===== src/rtl/rv32_alu_pkg.sv =====
// rv32_alu_pkg: ALU op codes, opcodes and decoded bundle shared by decode and ALU
package rv32_alu_pkg;
    typedef enum logic [3:0] {
        ALU_ADD, ALU_SUB, ALU_AND, ALU_OR, ALU_XOR, ALU_SLL, ALU_SRL, ALU_SRA,
        ALU_ADDI, ALU_ANDI, ALU_ORI, ALU_XORI, ALU_SLT, ALU_SLTU, ALU_SLTI, ALU_SLTIU
    } alu_op_e;
    localparam logic [6:0] OPC_OP     = 7'b0110011;
    localparam logic [6:0] OPC_OP_IMM = 7'b0010011;
    typedef struct packed {
        alu_op_e     opsel;
        logic        use_imm;
        logic [31:0] imm;
        logic [4:0]  rs1;
        logic [4:0]  rs2;
        logic [4:0]  rd;
        logic        illegal;
    } dec_bundle_t;
endpackage


===== src/rtl/rv32_alu_decode_skid.sv =====
// rv32_skid_buf: 2-entry valid/ready buffer (output register + skid entry) for dec_bundle_t
module rv32_skid_buf
    import rv32_alu_pkg::*;
#(
    parameter bit SKID_EN = 1'b1
) (
    input  logic        clk,
    input  logic        rst,
    input  logic        flush,
    input  logic        in_valid,
    output logic        in_ready,
    input  dec_bundle_t in_data,
    output logic        out_valid,
    input  logic        out_ready,
    output dec_bundle_t out_data
);
    logic        r_out_valid;
    logic        r_sk_valid;
    dec_bundle_t r_out;
    dec_bundle_t r_sk;
    logic        w_out_free;
    logic        w_acc;

    assign w_out_free = !r_out_valid || out_ready;
    assign in_ready   = SKID_EN ? !r_sk_valid : w_out_free;
    assign w_acc      = in_valid && in_ready;
    assign out_valid  = r_out_valid;
    assign out_data   = r_out;

    // skid entry only fills while the output is stalled, so it always refills the output first
    always_ff @(posedge clk) begin
        if (rst || flush) begin
            r_out_valid <= 1'b0;
            r_sk_valid  <= 1'b0;
            r_out       <= '0;
            r_sk        <= '0;
        end else if (w_out_free) begin
            r_out_valid <= r_sk_valid || w_acc;
            r_out       <= r_sk_valid ? r_sk : w_acc ? in_data : r_out;
            r_sk_valid  <= 1'b0;
        end else if (w_acc) begin
            r_sk_valid  <= 1'b1;
            r_sk        <= in_data;
        end
    end
endmodule


===== src/rtl/rv32_alu_decode.sv =====
// rv32_alu_decode: RV32I OP/OP-IMM decoder with skid output; RV32_DEC_ILLEGAL_CHECK_EN enables strict funct7/opcode checks
module rv32_alu_decode
    import rv32_alu_pkg::*;
#(
    parameter bit SKID_EN = 1'b1
) (
    input  logic        clk,
    input  logic        rst,
    input  logic        flush,
    input  logic        in_valid,
    output logic        in_ready,
    input  logic [31:0] in_instr,
    output logic        out_valid,
    input  logic        out_ready,
    output logic [3:0]  alu_opsel,
    output logic        use_imm,
    output logic [31:0] imm,
    output logic [4:0]  rs1,
    output logic [4:0]  rs2,
    output logic [4:0]  rd,
    output logic        illegal
);
    function automatic dec_bundle_t decode(input logic [31:0] ins);
        dec_bundle_t d;
        logic [2:0]  f3;
        logic        is_op;
        logic        is_imm;
        logic        is_shift;
        logic        alt;
        logic        bad;
        f3       = ins[14:12];
        is_op    = ins[6:0] == OPC_OP;
        is_imm   = ins[6:0] == OPC_OP_IMM;
        is_shift = is_imm && f3[1:0] == 2'b01;
        alt      = ins[30];
        d.rd      = ins[11:7];
        d.rs1     = ins[19:15];
        d.rs2     = is_imm ? 5'd0 : ins[24:20];
        d.use_imm = is_imm;
        d.imm     = is_shift ? {27'd0, ins[24:20]} : is_imm ? {{20{ins[31]}}, ins[31:20]} : 32'd0;
        case (f3)
            3'b000:  d.opsel = is_imm ? ALU_ADDI : alt ? ALU_SUB : ALU_ADD;
            3'b001:  d.opsel = ALU_SLL;
            3'b010:  d.opsel = is_imm ? ALU_SLTI : ALU_SLT;
            3'b011:  d.opsel = is_imm ? ALU_SLTIU : ALU_SLTU;
            3'b100:  d.opsel = is_imm ? ALU_XORI : ALU_XOR;
            3'b101:  d.opsel = alt ? ALU_SRA : ALU_SRL;
            3'b110:  d.opsel = is_imm ? ALU_ORI : ALU_OR;
            default: d.opsel = is_imm ? ALU_ANDI : ALU_AND;
        endcase
`ifdef RV32_DEC_ILLEGAL_CHECK_EN
        // funct7 is immediate bits for non-shift OP-IMM, so only OP and shifts are checked
        bad = !(is_op || is_imm) || ((is_op || is_shift) && ins[31:25] != 7'b0000000 &&
              !(ins[31:25] == 7'b0100000 && (f3 == 3'b101 || (is_op && f3 == 3'b000))));
`else
        bad = 1'b0;
`endif
        d.illegal = bad;
        d.opsel   = (bad || !(is_op || is_imm)) ? ALU_ADD : d.opsel;
        return d;
    endfunction

    dec_bundle_t w_dec;
    dec_bundle_t w_out;

    assign w_dec = decode(in_instr);

    rv32_skid_buf #(.SKID_EN(SKID_EN)) u_skid (
        .clk       (clk),
        .rst       (rst),
        .flush     (flush),
        .in_valid  (in_valid),
        .in_ready  (in_ready),
        .in_data   (w_dec),
        .out_valid (out_valid),
        .out_ready (out_ready),
        .out_data  (w_out)
    );

    assign alu_opsel = w_out.opsel;
    assign use_imm   = w_out.use_imm;
    assign imm       = w_out.imm;
    assign rs1       = w_out.rs1;
    assign rs2       = w_out.rs2;
    assign rd        = w_out.rd;
    assign illegal   = w_out.illegal;
endmodule


===== config.mk =====
export PLATFORM = ihp-sg13g2
export DESIGN_NAME = rv32_alu_decode
export DESIGN_NICKNAME = d
export VERILOG_FILES = /design/src/rtl/rv32_alu_pkg.sv /design/src/rtl/rv32_alu_decode_skid.sv /design/src/rtl/rv32_alu_decode.sv
export SDC_FILE = /design/constraint.sdc
export NUM_CORES = 1
export LEC_CHECK = 0
export BUFFER_PORTS_ARGS = -buffer_cell sg13g2_buf_2
export CORE_UTILIZATION = 45
export CTS_CLUSTER_DIAMETER = 200
export DETAILED_ROUTE_END_ITERATION = 8
export PLACE_DENSITY = 0.69
export SLEW_MARGIN = 5
export SYNTH_ARGS = -nofsm -noshare
export SYNTH_HDL_FRONTEND = slang
export SYNTH_SLANG_ARGS = --single-unit

===== constraint.sdc =====
create_clock -name clk -period 2.9 [get_ports clk]
set_input_delay 0.29 -clock clk [delete_from_list [all_inputs] [get_ports clk]]
set_output_delay 0.29 -clock clk [all_outputs]
set_load 0.1 [all_outputs]

==> impl_results.md <==
* Post-synthesis cell type count at 24
* Total GRT Usage at between 7 and 8%
* Dpl cells at about 530
* Worst-Margin Slew at ~390 ps
* Starting DRT DRC Count at 170
* DIE HEIGHT at roughly 150 um
* Hold Path Class: input pin to register
* Critical path class: register to register
* Hold endpoint: u_skid.r_sk[5]
* Crit path max fanout at 8
* Post-layout instance area at between 7000 and 8000 sq um
* Detailed Route WL at 12.8 mm
* Worst R2R Start: u_skid.r_sk_valid
* # port buffers at 90
* RSZ-0062 raised after global routing: false
* Clock sinks at 66
* Num CTS Buffers at 17
* Peak VDD IR at between 2000 and 3000 uV
* Netlist Area Pre-Place at between 6000 and 7000 sq um
* Initial Util at a little under half
* CTS root buffer: buf_4
* Via count at roughly 3000
* Die ar. at 22800 sq um
* Post-DP HPWL at 10.1 mm
* Clock Skews at about 2.3 ps
* Final hold violations at 0
* Max Clk Rate at 664 MHz
* Final setup viols at 0
* Worst slew margin at 84.3%
* Post-Syn Instances at about 380
* N_taps at 0
* R2R Setup Slk at around 1400 ps
* Final non-filler cell total at 557
* Post-layout min period at about 1500 ps
* Synthesis-to-layout area growth at 27.4%
* WL Metal2 at about 6.8 mm
* Row count at 30
* Mean area per synthesized cell at 15.8 sq um
* Failing checks: fanout limit
* Die W at about 150 um
* Seq/Total Area, Yosys at between 50 and 60%
* Max-fanout violation count at 1
* Hold Crit Depth at 3
* Hold path startpoint: in_instr[11]
* Worst Setup End Kind: register
* Final core occ at roughly three fifths
* Reg2reg path depth at 6
* Top cell type's share of synthesized area at 53.3%
* Antenna Violating Nets Remaining at 0
* CTS resizes at 0
* Final net count at just under 600
* Later-pin clock latency in the skew report at 330 ps
* CP Launch Type: register
* Synth area leader: dfrbpq_1
* Initial DRT Pass Iterations at 4
* Largest net degree at the start of global routing at 17
* Pwr dens at 281 nW/um^2
* Layout cell share with drive strength beyond 1 at 19.4%
* CTS tree: built
* Remaining DRCs at 0
* Req. time, crit path at ~3100 ps
* Pleak at roughly 370 nW
* Synthesized flop and latch total at 66
* Maximum buffer depth of the clock tree at 2
* Hold_buf cts at 0
* Ports at between 90 and 100
* Core ar. at roughly 13000 sq um
* DR WL Metal4 at ~240 um
* Critical path arrival at between 1500 and 2000 ps
* Metal3 WL post-DR at 5.78 mm
* Number of fill cells at between 700 and 800
* Final GP Congestion at 0.489
* Initial antenna violation count at 0
* Setup tns final at 0 ps
* Vias/cell at 5.41
* Setup bufs post-CTS at 0
* GRT overflow at 0
* Area contributors post-synth: dfrbpq_1 (53%), a21oi_1 (9.0%), buf_1 (6.3%)
* Outcome: complete, but fails checks
* Synth Warn # at 1
* Worst R2R End: u_skid.out_data[26]
* CTS clk-pin slew, worst paths at 30 ps
* Max_cap viols at 0
* H-Tree Depth at 4
* Antenna fix cells at 0
* Worst hold slack at approximately 140 ps
* Wire per inst at ~23 um
* Dpl cell area at about 7300 sq um
* Final worst path period share at about half
* Max Slew Vio Count at 0
* First-pass GRT wire length at around 20 mm
* Number of global-route vias before repair at approximately 3200
[layer usage]
metal	part of all wire [%]	vias to the layer above	GRT usage, %
Metal2	53	1351	20.1
Metal5	0	-	0
Metal1	-	1632	-
Metal4	1.9	0	0
Metal3	45	31	12.3
[state kept, by name, indices dropped and copies added, names as in the netlist]
name / cells
u_skid.out_data: 32
u_skid.r_sk: 32
u_skid.out_valid: 1
u_skid.r_sk_valid: 1
[worst max-delay path, stage by stage (launching register included)]
cell	delay, ps
dfrbpq_1	280
nor2_1	110
a21oi_1	330
buf_1	280
buf_1	210
o21ai_1	100
a21oi_1	80
[worst max-delay path by stage]
stage / from / to / slack [ps] / depth (start not counted)
final: u_skid.r_sk_valid / u_skid.out_data[26] / 1390 / 6
after global routing: u_skid.r_sk_valid / u_skid.out_data[26] / 1220 / 6
after CTS: u_skid.r_sk_valid / u_skid.out_data[26] / 1380 / 6
after detailed placement: in_instr[2] / u_skid.out_data[25] / 1260 / 7
after global placement: in_instr[2] / u_skid.out_data[25] / 1300 / 7
after floorplan: u_skid.out_valid / u_skid.r_sk[22] / 1580 / 5
[Yosys cell counts (all sizes together)]
cell type and number:
a21oi 60, a221oi 9, a22oi 5, and2 2, buf 56, dfrbpq 66
inv 3, mux2 10, nand2 43, nand2b 7, nand3 17, nand3b 2
nand4 14, nor2 31, nor2b 7, nor3 12, nor4 2, o21ai 30
or2 4, or4 1, tiehi 1, tielo 1
[report_power, final]
part | switching [mW] | internal, mW
sequential | 0.00615 | 1.25
combinational | 0.167 | 0.0519
clock | 0.264 | 0.429
[through the flow]
step           power [mW]  worst slack, ps
2_1_floorplan        1.43             1580
3_3_place_gp         1.49             1300
3_5_place_dp         1.49             1260
4_1_cts              2.19             1380
5_1_grt              2.24             1220
6_report             2.17             1390
[final cells by class]
class                   instances  area (sq um)  share of cell area [%]
flip-flops and latches         66          3230                    41.8
multi-input cells             256          2390                    30.9
repair buffers                134          1140                    14.7
tie cells                      67           486                    6.29
clock buffers                  17           392                    5.07
clock inverters                14          76.2                   0.986
inverters                       3          16.3                   0.211
[layout by cell type (no fill, tap or decap), drive strengths merged]
master  count
nor2       31
tiehi      66
or2         4
a21oi      60
a221oi      9
mux2       10
nor2b       7
nor4        2
a22oi       5
and2        2
nand3b      2
nand2      43
nor3       12
o21ai      30
tielo       1
or4         1
nand2b      7
inv        17
nand4      14
buf       151
dfrbpq     66
nand3      17
[cells by family after synthesis]
kind of cell           count (synthesis)  synth area share [%]
AO/OA/AOI/OAI                        104                  16.5
buffers and inverters                 59                  7.06
flip-flops                            66                  53.3
multiplexers                          10                  2.99
other                                  2                 0.239
AND/OR/NAND/NOR                      142                  19.9
(Power assumes the default switching activity.)
